**config.mk**
```make
export PLATFORM = asap7
export DESIGN_NAME = keccak_axis_tx_flat
export DESIGN_NICKNAME = d
export VERILOG_FILES = /design/src/rtl/sha3_axis_pkg.sv /design/src/rtl/keccak_axis_tx_if.sv /design/src/rtl/keccak_axis_tx.sv /design/src/flat_wrapper.sv
export SDC_FILE = /design/constraint.sdc
export NUM_CORES = 1
export LEC_CHECK = 0
export ABC_AREA = 0
export BUFFER_PORTS_ARGS = -buffer_cell BUFx4_ASAP7_75t_R
export CAP_MARGIN = 10
export CORE_AREA = 1 1 55.6 55.8
export CORNER = BC
export CTS_CLUSTER_DIAMETER = 50
export DETAILED_ROUTE_END_ITERATION = 16
export DIE_AREA = 0 0 56.6 56.8
export PLACE_DENSITY = 0.34
export SETUP_SLACK_MARGIN = 50.0
export SLEW_MARGIN = 40
export SYNTH_ARGS = -nofsm -noshare
export SYNTH_HDL_FRONTEND = slang
export SYNTH_SLANG_ARGS = --single-unit
```
**constraint.sdc**
```tcl
# times in ps, capacitances in fF
create_clock -name ACLK -period 1420 [get_ports ACLK]
set_input_delay 142 -clock ACLK [delete_from_list [all_inputs] [get_ports ACLK]]
set_output_delay 142 -clock ACLK [all_outputs]
set_load 2 [all_outputs]
```
**src/rtl/sha3_axis_pkg.sv**
```systemverilog
// Shared types and helpers for the SHA-3 AXI-Stream block-input and digest-output paths.
package sha3_axis_pkg;

  typedef logic [63:0] lane_t;
  typedef lane_t [0:4][0:4] state_t;

  // Encoding matches the TUSER sideband on the digest stream
  typedef enum logic [1:0] {
    SHA224 = 2'd0,
    SHA256 = 2'd1,
    SHA384 = 2'd2,
    SHA512 = 2'd3
  } sha_mode_e;

  typedef enum logic {
    IDLE = 1'b0,
    SEND = 1'b1
  } tx_state_e;

  // Widest digest; only this many low bits of the flattened state are ever kept
  localparam int unsigned CAPTURE_BITS = 512;

  function automatic int unsigned digest_bits(sha_mode_e mode);
    case (mode)
      SHA224:  return 224;
      SHA256:  return 256;
      SHA384:  return 384;
      default: return 512;
    endcase
  endfunction

  function automatic int unsigned num_beats(sha_mode_e mode, int dw);
    return (digest_bits(mode) + int'(dw) - 1) / int'(dw);
  endfunction

endpackage

```
**src/rtl/keccak_axis_tx_if.sv**
```systemverilog
// AXI4-Stream digest channel: word index on TDEST, captured SHA mode on TUSER.
interface keccak_axis_tx_if #(
  parameter int DATA_WIDTH = 16
) ();

  logic                  TVALID;
  logic                  TREADY;
  logic [DATA_WIDTH-1:0] TDATA;
  logic                  TLAST;
  logic [1:0]            TUSER;
  logic [7:0]            TDEST;

  modport master (
    output TVALID,
    output TDATA,
    output TLAST,
    output TUSER,
    output TDEST,
    input  TREADY
  );

  modport slave (
    input  TVALID,
    input  TDATA,
    input  TLAST,
    input  TUSER,
    input  TDEST,
    output TREADY
  );

endinterface

```
**src/rtl/keccak_axis_tx.sv**
```systemverilog
// Captures the Keccak state on DONE, truncates it to the selected digest length
// and streams it out as DATA_WIDTH beats over AXI4-Stream.
module keccak_axis_tx
  import sha3_axis_pkg::*;
#(
  parameter int DATA_WIDTH = 16
) (
  input  logic                    ACLK,
  input  logic                    ARESET,
  input  state_t                  D_in,
  input  logic                    DONE,
  input  logic [1:0]              SHA_MODE,
  keccak_axis_tx_if.master        m_axis,
  output logic                    BUSY,
  output logic                    OVERRUN
);

  tx_state_e                 state_q;
  tx_state_e                 state_d;
  logic [CAPTURE_BITS-1:0]   digest_q;
  sha_mode_e                 mode_q;
  logic [5:0]                idx_q;

  logic [CAPTURE_BITS-1:0]   flat_lo;
  logic [CAPTURE_BITS-1:0]   beat_shift;
  logic [5:0]                last_idx;
  logic                      is_last;
  logic                      hs;
  logic                      hs_last;
  logic                      capture;
  logic                      unused_state;

  // Lanes k = 0..7 (x + 5y) form the low 512 bits of the flattened state
  assign flat_lo = {D_in[2][1], D_in[1][1], D_in[0][1], D_in[4][0],
                    D_in[3][0], D_in[2][0], D_in[1][0], D_in[0][0]};

  // Lanes outside the capture window never reach the digest
  assign unused_state = ^D_in;

  // Keeps only the low digest_bits of the capture; zeroes the tail of a partial last beat
  function automatic logic [CAPTURE_BITS-1:0] digest_mask(sha_mode_e mode);
    logic [CAPTURE_BITS-1:0] m;
    m = '1;
    m = m >> (CAPTURE_BITS - digest_bits(mode));
    return m;
  endfunction

  assign last_idx = 6'(num_beats(mode_q, DATA_WIDTH) - 1);
  assign is_last  = (idx_q == last_idx);
  assign hs       = (state_q == SEND) && m_axis.TREADY;
  assign hs_last  = hs && is_last;
  // A new digest is accepted when idle, or back-to-back with the final handshake
  assign capture  = DONE && ((state_q == IDLE) || hs_last);

  assign beat_shift = digest_q >> (idx_q * DATA_WIDTH);

  // FSM state register
  always_ff @(posedge ACLK or posedge ARESET) begin
    if (ARESET) begin
      state_q <= IDLE;
    end else begin
      state_q <= state_d;
    end
  end

  // FSM next-state: stay in SEND when DONE coincides with the final handshake
  always_comb begin
    state_d = state_q;
    case (state_q)
      IDLE:    if (DONE) state_d = SEND;
      SEND:    if (hs_last && !DONE) state_d = IDLE;
      default: state_d = IDLE;
    endcase
  end

  // FSM outputs: stream controls and beat payload derived from the registered index
  always_comb begin
    m_axis.TVALID = 1'b0;
    m_axis.TLAST  = 1'b0;
    m_axis.TDEST  = '0;
    m_axis.TDATA  = '0;
    m_axis.TUSER  = mode_q;
    BUSY          = 1'b0;
    if (state_q == SEND) begin
      m_axis.TVALID = 1'b1;
      m_axis.TLAST  = is_last;
      m_axis.TDEST  = {2'b00, idx_q};
      m_axis.TDATA  = beat_shift[DATA_WIDTH-1:0];
      BUSY          = 1'b1;
    end
  end

  // Digest capture and beat index; payload only moves on capture or handshake
  always_ff @(posedge ACLK or posedge ARESET) begin
    if (ARESET) begin
      digest_q <= '0;
      mode_q   <= SHA224;
      idx_q    <= '0;
    end else if (capture) begin
      digest_q <= flat_lo & digest_mask(sha_mode_e'(SHA_MODE));
      mode_q   <= sha_mode_e'(SHA_MODE);
      idx_q    <= '0;
    end else if (hs) begin
      idx_q    <= hs_last ? '0 : idx_q + 6'd1;
    end
  end

  // Sticky flag for a DONE that arrives while a packet is still in flight
  always_ff @(posedge ACLK or posedge ARESET) begin
    if (ARESET) begin
      OVERRUN <= 1'b0;
    end else if (DONE && (state_q == SEND) && !hs_last) begin
      OVERRUN <= 1'b1;
    end
  end

endmodule

```
**src/flat_wrapper.sv**
```systemverilog
// flat-port wrapper written by rule: the top's interface ports become plain ports
module keccak_axis_tx_flat import sha3_axis_pkg::*;
#(
  parameter int DATA_WIDTH = 16
)
  (ACLK, ARESET, D_in, DONE, SHA_MODE, BUSY, OVERRUN, m_axis_TVALID, m_axis_TDATA, m_axis_TLAST, m_axis_TUSER, m_axis_TDEST, m_axis_TREADY);
  keccak_axis_tx_if #(.DATA_WIDTH(DATA_WIDTH)) m_axis_i ();
  input  logic ACLK;
  input  logic ARESET;
  input  state_t D_in;
  input  logic DONE;
  input  logic [1:0] SHA_MODE;
  output logic BUSY;
  output logic OVERRUN;
  output wire logic [$bits(m_axis_i.TVALID)-1:0] m_axis_TVALID;
  output wire logic [$bits(m_axis_i.TDATA)-1:0] m_axis_TDATA;
  output wire logic [$bits(m_axis_i.TLAST)-1:0] m_axis_TLAST;
  output wire logic [$bits(m_axis_i.TUSER)-1:0] m_axis_TUSER;
  output wire logic [$bits(m_axis_i.TDEST)-1:0] m_axis_TDEST;
  input wire logic [$bits(m_axis_i.TREADY)-1:0] m_axis_TREADY;
  assign m_axis_TVALID = m_axis_i.TVALID;
  assign m_axis_TDATA = m_axis_i.TDATA;
  assign m_axis_TLAST = m_axis_i.TLAST;
  assign m_axis_TUSER = m_axis_i.TUSER;
  assign m_axis_TDEST = m_axis_i.TDEST;
  assign m_axis_i.TREADY = m_axis_TREADY;
  keccak_axis_tx #(.DATA_WIDTH(DATA_WIDTH)) u_core (.ACLK(ACLK), .ARESET(ARESET), .D_in(D_in), .DONE(DONE), .SHA_MODE(SHA_MODE), .m_axis(m_axis_i), .BUSY(BUSY), .OVERRUN(OVERRUN));
endmodule
```
## After elaboration in Yosys (flattened, before gate mapping)

Cells that the tools add are included.

- Logic and storage cells: 44
- Bits in registers: 522
- Output and inout port bits: 30
- Input port bits: 1606

- Shift operators: 2
- Equality and inequality tests: 5
- Reduce and logical (&&, ||, !) cells: 12
- Add/sub/neg operators: 5
- Mux-type cells: 13
- Bitwise logic cells: 2

Operator list:

| kind | number |
|---|---|
| AND 512 bit | 1 |
| >> shifter 512 x 10 -> 16 bit | 1 |
| >> shifter 512 x 32 -> 512 bit (first input constant) | 1 |
| case mux 10 bit (3 select lines) | 2 |
| two-way mux 32 bit | 1 |
| subtractor 10 x 32 -> 32 bit (first input constant) | 1 |
| two-way mux 6 bit | 4 |
| two-way mux 16 bit | 1 |
| adder 10 x 5 -> 10 bit (second input constant) | 1 |
| subtractor 10 x 1 -> 10 bit (second input constant) | 1 |
| adder 6 x 1 -> 6 bit (second input constant) | 1 |
| == test 6 bit | 1 |
| logical AND 1 bit | 6 |
| subtractor 6 x 1 -> 6 bit (second input constant) | 1 |
| == test 2 x 1 -> 1 bit (second input constant) | 2 |
| == test 2 bit (second input constant) | 2 |
| zero test 2 bit | 2 |
| two-way mux 1 bit | 4 |
| zero test 1 bit | 2 |
| case mux 1 bit (2 select lines) | 1 |
| nonzero test 2 bit | 1 |
| logical OR 1 bit | 1 |
| inverter 1 bit | 1 |

## Logic depth before layout (Yosys ltp)

Gate-level depths: netlist (run 1).

- Depth in word-level cells: 13
- Depth in mapped cells: 9
- Gate-level depth less buffers: 5

## Worst setup path after synthesis (run 1)

Ideal clock, no wire load.

- Kind: reg2out
- From: reg u_core.idx_q[1]
- To: out m_axis_TDATA[0]
- Stages on the path, launching flop included: 9
- Arrival time: 209.7 ps
- Path slack: 1068.3 ps
- Required time: 1278.0 ps
- Path buffers: 3
- Cells stage by stage: DFFASRHQNx1 -> BUFx2 -> BUFx2 -> BUFx2 -> AND2x2 -> AO21x1 -> AO221x1 -> AOI22x1 -> AO32x1

- Word-level cells in the longest chain between the ends: 2

RTL lines:

| item | line | source |
|---|---|---|
| from (decl) | keccak_axis_tx.sv:22 | `logic [5:0] idx_q;` |
| from (signal assigned) | keccak_axis_tx.sv:104 | `idx_q <= hs_last ? '0 : idx_q + 6'd1;` |
| >> shifter 512 x 10 -> 16 bit | keccak_axis_tx.sv:55 | `assign beat_shift = digest_q >> (idx_q * DATA_WIDTH);` |
| two-way mux 16 bit | keccak_axis_tx.sv:84 | `if (state_q == SEND) begin` |
| to (decl) | flat_wrapper.sv:16 | `output wire logic [$bits(m_axis_i.TDATA)-1:0] m_axis_TDATA;` |

No other way between the ends.

## Worst setup path after layout (run 1)

- From: reg u_core.idx_q[0]
- To: out m_axis_TDATA[10]

Same word-level chain as after synthesis.

==> metrics.csv, run 1 <==
stage,metric,value,unit
status,status,"finished, final reports clean",
clock_tree,Clock Latency Late Sink,72,ps
layout,FILL cells,12136,
sta,final-report hold violation count,0,
layout,layout cell share with drive strength beyond 1,35.7,%
die,die height,56.8,um
sta,part of the cycle the worst path needs,44.3,%
setup_path,CP bufs+invs,5,
synth,compound-gate portion of the synthesized area,27.3,%
sta,Slew @ Worst Pin,184,ps
setup_path,Setup crit end kind,output port,
place,DP HPWL,14400,um
global_route,GRT overflow,0,
clock_tree,maximum buffer depth of the clock tree,3,
sta,Final TNS setup,0,ps
place,placed insts,4166,
synth,Synth top cells by count,"DFFASRHQNx1 (522), AO32x1 (337), INVx1 (301)",
clock_tree,Sink Count,522,
clock_tree,CTS tree,built,
synth,main combinational cell family by area after synthesis,compound AO/OA/AOI/OAI gates,
worst_hold_path,Hold WC Path Type,reg2reg,
sta,Max Fclk,1.59,GHz
synth,post-synth top area cell,DFFASRHQNx1,
synth,Yosys reg bits,522,
die,Die Wd,56.6,um
synth,Syn Area/Cell,0.150,um^2
synth,post-synth top area share,48.0,%
synth,top-count cell post-synth,DFFASRHQNx1,
clock_tree,CTS Hold Buffers Added,0,
sta,crit path time final,629,ps
clock_tree,H-tree levels,2,
sta,Final Max Slew Viols,0,
detailed_routing,Residual DRC,0,
synth,Area contributors post-synth,"DFFASRHQNx1 (48%), AO32x1 (9.5%), OA22x2 (8.0%), AND2x2 (5.9%), NAND2x1 (4.9%)",
clock_tree,Root Driver,BUFx16f,
clock_tree,post-CTS setup buffers,0,
setup_path,"Arr. time, crit path",487,ps
synth,synth warn,1,
layout,final std cells w/o fill,4263,
sta,Final Setup Violations,0,
place,IO Port Bufs,545,
setup_path,CP Launch Type,flop,
power,PwrDens,4020,nW/um^2
detailed_routing,post-route ant nets,0,
die,Site Rows,202,
setup_path,Crit Path Max Fanout,43,
power,Max VDD drop,1.73,mV
detailed_routing,wire length on M3,8560,um
detailed_routing,DR iter-0 viols,993,
detailed_routing,Avg WL per Cell,4.71,um
detailed_routing,first-pass detailed-route iteration total,5,
setup_path,Crit path max-delay family,buffers and inverters,
clock_tree,Inserted Clock Buffers,36,
global_route,largest net degree at the start of global routing,162,
power,Lkg Pwr,273,nW
setup_path,CP Class,reg2out,
global_route,vias in the first global route,28585,
sta,Slew headroom,42.6,%
clock_tree,CTS clock-pin slew for the worst setup and hold paths,13,ps
global_route,GRT Total Usage,7.19,%
synth,Most used DFF post-synth,DFFASRHQNx1,
detailed_routing,WL M2,8210,um
die,Starting Density,13.9,%
global_route,first-pass GRT wire length,25900,um
detailed_routing,DR vias/cell,7.82,
synth,share of synthesized area occupied by flip-flops and latches,48.0,%
synth,Adder-Cell Fraction of Synth Area,0,%
setup_path,CP peak stage delay,61,ps
setup_path,"Slowest-stage cell, CP",NOR2x2,
synth,Simple-Gate Fraction of Synth Area,15.2,%
synth,Mapped Cells,2754,
synth,mapped cell area,412,um^2
sta,Worst Skew,8.83,ps
clock_tree,PostCTS Resize Cnt,0,
sta,RSZ-0062 raised after global routing,no,
layout,ANT cells,0,
detailed_routing,routed vias,33332,
detailed_routing,DR WL M4,2540,um
run,max cap viols,0,
synth,XOR/XNOR Fraction of Synth Area,0.0778,%
die,full die area,3210,um^2
detailed_routing,"wirelength, routed",20100,um
synth,number of library cell types mapped by synthesis,32,
synth,Async SR Flop Fraction,100,%
place,GP Congestion,0.553,
layout,Area Growth Syn to Fin,26.0,%
layout,"Core Util, Final",17.5,%
layout,nets,5236,
setup_path,CP most frequent cell,BUFx16f,
die,I/O pins,1636,
die,Core Region,2970,um^2
setup_path,critical-path cell list,BUFx6f -> BUFx16f -> NOR2x2 -> BUFx3 -> BUFx16f -> AO21x1 -> AO221x1 -> AOI22x1 -> AO32x1 -> BUFx4,
setup_path,Critical Path RT,1278,ps
==> placed cells by master (no fill, tap or decap), types with 18 or more instances in the layout <==
master / n
AND2x2: 279
AND3x1: 99
AO21x1: 167
AO221x1: 64
AO32x1: 337
BUFx16f: 45
BUFx24: 32
BUFx4: 545
BUFx6f: 18
DFFASRHQNx1: 522
INVx1: 297
NAND2x1: 228
OA211x2: 33
OA21x2: 18
OA22x2: 226
OAI21x1: 34
OR2x2: 35
OR4x1: 33
TIEHIx1: 522
==> power by group <==
part | internal, W | total [W] | switching (W)
Clock | 0.000367 | 0.000609 | 0.000242
Sequential | 0.000608 | 0.000690 | 0.0000816
Combinational | 0.000414 | 0.000788 | 0.000374
Total | 0.00139 | 0.00209 | 0.000697
==> through the flow <==
step / worst slack (ps) / hold slack (ps) / power (W) / cell area (um^2)
after CTS: 786 / 38.9 / 0.00210 / 509
final: 791 / 39.2 / 0.00209 / 520
after detailed placement: 811 / 38.0 / 0.00148 / 490
after global routing: 763 / 40.5 / 0.00217 / 520
after floorplan: 273 / 35.8 / 0.00126 / 435
after global placement: 742 / 38.0 / 0.00148 / 487
==> metal layers <==
layer / part of all wire (%) / GRT usage [%]
M2: 41 / 16.6
M3: 43 / 12.9
M4: 13 / 4.31
M5: 3.8 / 1.70
M6: 0.040 / 0
M7: 0 / 0
==> sequential cells by signal, summed over array words and instances (netlist names) <==
signal / flops
u_core.state_q: 1
u_core.digest_q: 512
u_core.m_axis.TUSER: 2
u_core.OVERRUN: 1
u_core.idx_q: 6
==> kinds of logic after synthesis <==
logic type / Yosys count
flops: 522
compound gates: 916
simple gates: 705
xor+xnor: 2
buf+inv: 607
other cells: 2
==> layout make-up <==
cell class	count	area [um^2]	share of cell area, %
Sequential cell	522	198	38.1
Multi-Input combinational cell	1623	176	33.8
Timing Repair Buffer	622	73.1	14.1
Tie cell	524	22.9	4.41
Tap cell	608	17.7	3.41
Clock buffer	50	17.3	3.33
Inverter	301	13.3	2.55
Clock inverter	13	1.72	0.331
==> worst paths after layout <==
path / startpoint / endpoint / slack [ps] / depth (start not counted)
setup / recovery: u_core.idx_q[0] / m_axis_TDATA[10] / 791 / 10
hold / removal: u_core.OVERRUN / u_core.OVERRUN / 39 / 1
setup reg to reg: u_core.idx_q[0] / u_core.digest_q[282] / 895 / 12
hold reg to reg: u_core.OVERRUN / u_core.OVERRUN / 39 / 1
max in group asynchronous: ARESET / u_core.digest_q[153] / 1068 / 6
min in group asynchronous: ARESET / u_core.digest_q[485] / 93 / 2
(Power assumes the default switching activity.)
==> run 2, diff against run 1 <==
Settings changed: PLACE_DENSITY 0.34 to 0.35.
Clock period 1420 ps to 550 ps, I/O delays scaled along.
==> run 2 against run 1 <==
  * Register-to-register slack got worse by 750 ps
  * Via count up 7.6%
  * Setup slack lost 710 ps
  * Combinational power grew to 2.7 times the previous value
  * First-iteration DRC count down 12%
  * Clock skew rose by 1.7 ps
  * Global-route usage fell by 0.11 points
  * Total power grew to 2.6 times the previous value
  * Sequential share of layout area down 2.9 points
  * Die area is the same
  * Critical endpoint is now m_axis_TDATA[3]
  * Largest power group unchanged
==> metrics.csv, run 2 (synthesis gave the netlist of run 1 again) <==
stage,metric,value,unit,change
layout,nets,5883,,+12%
detailed_routing,first-pass detailed-route iteration total,7,,+2
detailed_routing,WL M2,8610,um,+4.9%
sta,Worst Skew,10.5,ps,+1.71 ps
setup_path,Crit Path Max Fanout,31,,-28%
global_route,largest net degree at the start of global routing,135,,-17%
sta,Slew @ Worst Pin,167,ps,-16.5 ps
setup_path,CP Class,reg2out,,
power,Lkg Pwr,294,nW,+7.6%
power,PwrDens,9620,nW/um^2,+140%
clock_tree,Clock Latency Late Sink,73,ps,about the same
layout,ANT cells,0,,unchanged
setup_path,"Arr. time, crit path",414,ps,-73 ps
detailed_routing,DR vias/cell,7.31,,-6.5%
clock_tree,maximum buffer depth of the clock tree,3,,unchanged
status,status,"finished, final reports clean",,
setup_path,Worst Setup SP,u_core.idx_q[3],,
global_route,GRT Total Usage,7.08,%,-0.11 points
global_route,"Most Used Layer, Global Route",M2,,
die,Starting Density,13.9,%,unchanged
worst_hold_path,Hold WC Path Type,in2async,,
setup_path,crit path capture,m_axis_TDATA[3],,
sta,Max Fclk,2.13,GHz,
layout,max reg flops,512,,unchanged
global_route,vias in the first global route,31599,,+11%
setup_path,Setup crit end kind,output port,,
layout,Area Growth Syn to Fin,36.6,%,
die,die height,56.8,um,unchanged
detailed_routing,DR iter-0 viols,874,,-12%
clock_tree,CTS clock-pin slew for the worst setup and hold paths,14,ps,about the same
clock_tree,Inserted Clock Buffers,35,,-2.8%
sta,Slew headroom,47.7,%,+5.2 points
sta,final-report hold violation count,0,,unchanged
global_route,M4 GRT Util,2.92,%,-1.4 points
setup_path,CP Launch Type,flop,,
clock_tree,CTS tree,built,,
layout,Top reg by flops,u_core.digest_q,,
clock_tree,Root Driver,BUFx16f,,
detailed_routing,DR WL M4,1980,um,-22%
layout,most frequent cells in the layout,"BUFx2 (639), BUFx4 (545), DFFASRHQNx1 (522), TIEHIx1 (522), AO32x1 (337)",,
place,DP HPWL,14500,um,+0.48%
setup_path,Critical Path RT,495,ps,-783 ps
clock_tree,Sink Count,522,,unchanged
sta,RSZ-0062 raised after global routing,no,,
layout,FILL cells,12448,,+2.6%
clock_tree,PostCTS Resize Cnt,0,,unchanged
global_route,grt M2 use,17.8,%,+1.2 points
setup_path,Reg2Reg Depth,8,,-4
run,max cap viols,0,,unchanged
global_route,first-pass GRT wire length,26100,um,+0.57%
setup_path,Worst R2R End,u_core.digest_q[53],,
place,IO Port Bufs,545,,unchanged
sta,Final TNS setup,0,ps,unchanged
detailed_routing,Residual DRC,0,,unchanged
clock_tree,H-tree levels,2,,unchanged
setup_path,reg2reg setup slack,149,ps,-746 ps
global_route,GRT overflow,0,,unchanged
die,I/O pins,1636,,unchanged
layout,"commonest non-fill, non-tap cell in the layout",BUFx2,,
detailed_routing,post-route ant nets,0,,unchanged
sta,part of the cycle the worst path needs,85.3,%,
power,Max VDD drop,3.29,mV,+90%
die,Core Region,2970,um^2,unchanged
global_route,M3 Use GR,12.9,%,-0.031 points
detailed_routing,wire length on M3,8560,um,unchanged
detailed_routing,routed vias,35873,,+7.6%
die,Die Wd,56.6,um,unchanged
layout,"Core Util, Final",18.9,%,+1.5 points
sta,crit path time final,469,ps,
die,full die area,3210,um^2,unchanged
detailed_routing,"wirelength, routed",19700,um,-1.8%
place,GP Congestion,0.551,,-0.31%
detailed_routing,Avg WL per Cell,4.02,um,-15%
die,Site Rows,202,,unchanged
sta,Final Setup Violations,0,,unchanged
sta,Final Max Slew Viols,0,,unchanged
layout,layout cell share with drive strength beyond 1,45.3,%,+9.6 points
setup_path,reg2reg start,u_core.idx_q[0],,
[run 2: cell type report]
cell class | count | area (um^2) | area share (%)
flip-flops and latches | 522 | 198 | 35.1
multi-input cells | 1623 | 176 | 31.2
repair buffers | 1270 | 117 | 20.7
tie cells | 524 | 22.9 | 4.07
well taps | 608 | 17.7 | 3.15
clock buffers | 48 | 16.6 | 2.94
inverters | 301 | 13.4 | 2.37
clock inverters | 13 | 2.23 | 0.396
[run 2: power by group]
part	total (W)	switching [W]	internal, W
Sequential	0.00178	0.000215	0.00157
Clock	0.00153	0.000617	0.000913
Combinational	0.00210	0.000979	0.00112
[run 2: metal layers]
| metal | vias to the layer above | share of wire (%) |
|---|---|---|
| M7 | - | 0 |
| M6 | 0 | 0 |
| M5 | 0 | 2.9 |
| M4 | 317 | 10 |
| M3 | 2030 | 43 |
| M2 | 21111 | 44 |
| M1 | 12415 | - |
[run 2: repair_timing]
action | 4_1_cts | 5_1_grt
setup buffers | 0 | 3
endpoints found under the hold margin | 468 | 0
setup endpoints to repair | 0 | 1
hold buffers | 633 | 0
[run 2: worst min-delay path by stage]
stage / startpoint / cells after the start / endpoint / slack [ps]
CTS: D_in[1223] / 3 / u_core.digest_q[71] / 0.02
detailed placement: u_core.OVERRUN / 1 / u_core.OVERRUN / 37
global placement: u_core.OVERRUN / 1 / u_core.OVERRUN / 37
global route: D_in[295] / 3 / u_core.digest_q[295] / 5
finish: ARESET / 4 / u_core.digest_q[493] / 13
floorplan: u_core.OVERRUN / 1 / u_core.OVERRUN / 36
[run 2: worst max-delay path: stages, from the launching register on]
cell and delay (ps):
DFFASRHQNx1 85, BUFx3 45, NOR2x1 56, BUFx3 40, AO32x1 41, OAI21x1 12, AO32x1 26, BUFx4 24
[run 2: metrics by stage]
stage / std cells / setup WS [ps] / area (um^2) / total power (W) / hold slack, ps
floorplan: 3276 / 165 / 435 / 0.00323 / 35.8
global route: 4909 / 51.7 / 563 / 0.00563 / 5.26
global placement: 4189 / 144 / 491 / 0.00382 / 37.4
detailed placement: 4191 / 146 / 491 / 0.00382 / 37.3
CTS: 4885 / 57.1 / 556 / 0.00546 / 0.0161
finish: 4909 / 80.8 / 563 / 0.00542 / 12.5
==> run 3, diff against run 2 <==
Settings changed: CORE_AREA 1 1 55.6 55.8 to 1 1 54.8 55, DIE_AREA 0 0 56.6 56.8 to 0 0 55.8 56.
==> run 3 against run 2 <==
  * Maximum frequency fell by 0.73%
  * Flip-flop and latch count is the same
  * Routed wire length is 0.56% higher
  * Global-route usage grew 0.25 points
  * Critical path depth grew 2
  * First-iteration DRC count grew 4.0%
  * Via count fell by 1.0%
  * Design area down 1.4%
  * Clock power up 3%
  * Sequential share of layout area up 0.49 points
  * Utilization grew 0.31 points
  * Cell count fell by 2.1%
  * Critical path type unchanged
  * Largest power group unchanged
==> metrics.csv, run 3 (synthesis gave the netlist of run 1 again) <==
stage,metric,value,unit,change
layout,Area Growth Syn to Fin,34.7,%,
sta,Final Setup Violations,0,,unchanged
die,die height,56,um,-1.4%
setup_path,reg2reg setup slack,146,ps,-3 ps
die,Die Wd,55.8,um,-1.4%
clock_tree,maximum buffer depth of the clock tree,3,,unchanged
layout,max reg flops,512,,unchanged
global_route,GRT overflow,0,,unchanged
layout,nets,5790,,-1.6%
sta,crit path time final,473,ps,+3.44 ps
sta,Final Max Slew Viols,0,,unchanged
clock_tree,CTS tree,built,,
place,GP Congestion,0.548,,-0.47%
sta,Slew @ Worst Pin,206,ps,+38.9 ps
worst_hold_path,Hold WC Path Type,in2async,,
detailed_routing,first-pass detailed-route iteration total,5,,-2
sta,RSZ-0062 raised after global routing,no,,
run,max cap viols,0,,unchanged
clock_tree,CTS clock-pin slew for the worst setup and hold paths,17,ps,+3 ps
place,DP Area,491,um^2,-0.17%
power,clock share of power,28.9,%,+0.7 points
detailed_routing,WL M2,8590,um,-0.30%
power,Lkg Pwr,286,nW,-2.5%
layout,"commonest non-fill, non-tap cell in the layout",BUFx2,,
setup_path,Critical Path RT,495,ps,about the same
detailed_routing,post-route ant nets,0,,unchanged
power,combinational fraction of design power,38.5,%,-0.3 points
global_route,first-pass GRT wire length,26100,um,+0.25%
layout,Top reg by flops,u_core.digest_q,,
power,switch share,33.4,%,-0.058 points
layout,most frequent cells in the layout,"BUFx2 (563), BUFx4 (545), DFFASRHQNx1 (522), TIEHIx1 (522), AO32x1 (337)",,
layout,post-route cell area,555,um^2,-1.4%
detailed_routing,routed vias,35513,,-1.0%
sta,part of the cycle the worst path needs,85.9,%,+0.63 points
setup_path,"Arr. time, crit path",418,ps,+3 ps
layout,FILL cells,12034,,-3.3%
sta,Max Fclk,2.12,GHz,-0.73%
layout,ANT cells,0,,unchanged
global_route,GRT Total Usage,7.33,%,+0.25 points
clock_tree,Inserted Clock Buffers,36,,+2.9%
power,Net Sw Power,0.00182,W,+0.59%
power,Max VDD drop,3.49,mV,+5.9%
global_route,vias in the first global route,31109,,-1.6%
die,full die area,3120,um^2,-2.8%
clock_tree,Clock Latency Late Sink,70,ps,-3 ps
clock_tree,Sink Count,522,,unchanged
setup_path,Crit Path Max Fanout,41,,+32%
die,Site Rows,199,,-1.5%
place,DP HPWL,14400,um,-0.38%
status,status,"finished, final reports clean",,
setup_path,CP Launch Type,flop,,
power,PwrDens,9830,nW/um^2,+2.2%
sta,Slew headroom,35.6,%,-12 points
sta,Final TNS setup,0,ps,unchanged
die,Core Region,2890,um^2,-2.9%
sta,Worst Skew,6.77,ps,-3.77 ps
sta,final-report hold violation count,0,,unchanged
place,IO Port Bufs,545,,unchanged
setup_path,Reg2Reg Depth,6,,-2
detailed_routing,DR iter-0 viols,909,,+4.0%
detailed_routing,DR WL M4,2080,um,+5.1%
clock_tree,H-tree levels,2,,unchanged
global_route,largest net degree at the start of global routing,96,,-29%
clock_tree,Root Driver,BUFx16f,,
die,I/O pins,1636,,unchanged
power,Internal,0.00364,W,+0.86%
die,Starting Density,14.3,%,+0.42 points
detailed_routing,wire length on M3,8590,um,+0.34%
setup_path,Setup crit end kind,output port,,
detailed_routing,DR vias/cell,7.39,,+1.1%
detailed_routing,Avg WL per Cell,4.13,um,+2.7%
setup_path,CP Class,reg2out,,
detailed_routing,Residual DRC,0,,unchanged
detailed_routing,"wirelength, routed",19800,um,+0.56%
layout,layout cell share with drive strength beyond 1,44.2,%,-1.2 points
power,Flop pwr share,32.7,%,-0.2 points
-- run 3: changes by cell type in the layout (fill, tap and decap cells not counted), moves of 2 or more --
cell	delta
BUFx2	-76
BUFx3	-13
BUFx16f	-4
INVx5	-3
CKINVDCx12	-2
CKINVDCx8	+2
INVx8	+2
-- run 3: per-stage QoR --
stage | instances | hold WS [ps] | setup slack (ps) | total power, W | util [%]
after floorplan | 3276 | 35.8 | 165 | 0.00323 | -
after global placement | 4169 | 37.3 | 135 | 0.00382 | 16.9
after detailed placement | 4173 | 37.9 | 144 | 0.00382 | 17.0
after CTS | 4791 | 0.00424 | 53.8 | 0.00550 | 19.1
after global routing | 4806 | 5.18 | 49.9 | 0.00566 | 19.2
final | 4806 | 12.3 | 77.4 | 0.00546 | 19.2
-- run 3: critical path, stage by stage (launching register included) --
cell         delay [ps]
DFFASRHQNx1          52
INVx3                27
BUFx16f              30
BUFx6f               31
BUFx4f               35
AO21x1               21
AO32x1               31
OAI21x1              16
AO32x1               19
BUFx4                21
-- run 3: cell type report --
type | count | area (um^2) | share of cell area [%]
Clock inverter | 11 | 2.26 | 0.407
Sequential cell | 522 | 198 | 35.6
Multi-Input combinational cell | 1623 | 176 | 31.6
Inverter | 301 | 13.4 | 2.42
Clock buffer | 50 | 17.4 | 3.13
Tap cell | 599 | 17.5 | 3.15
Timing Repair Buffer | 1176 | 108 | 19.5
Tie cell | 524 | 22.9 | 4.13
-- run 3: per-layer routing --
layer / global-route usage, % / share of wire, % / vias to the layer above
M6: 0 / 0.0050 / 0
M2: 18.2 / 43 / 20930
M5: 1.29 / 2.9 / 6
M1: - / - / 12228
M7: 0 / 0 / -
M3: 13.2 / 43 / 2040
M4: 3.39 / 10 / 309
-- run 3: what timing repair did --
action | CTS | global route
endpoints found under the setup margin | 0 | 16
setup buffers | 0 | 1
hold buffers | 557 | 0
endpoints found under the hold margin | 430 | 0
resized for setup | 0 | 6
-- run 3: power groups by stage --
stage          logic (W)  registers [W]  clock network [W]
3_5_place_dp     0.00201        0.00181                  0
6_report         0.00210        0.00178            0.00158
2_1_floorplan    0.00144        0.00179                  0
4_1_cts          0.00211        0.00179            0.00160
5_1_grt          0.00222        0.00180            0.00165
3_3_place_gp     0.00201        0.00181                  0
-- run 3: final timing paths --
| kind | from | to |
|---|---|---|
| max | u_core.idx_q[1] | m_axis_TDATA[8] |
| min | ARESET | u_core.digest_q[490] |
| max reg2reg | u_core.state_q | u_core.digest_q[47] |
| min reg2reg | u_core.OVERRUN | u_core.OVERRUN |
| max in group asynchronous | ARESET | u_core.idx_q[2] |
| min in group ACLK | D_in[296] | u_core.digest_q[296] |
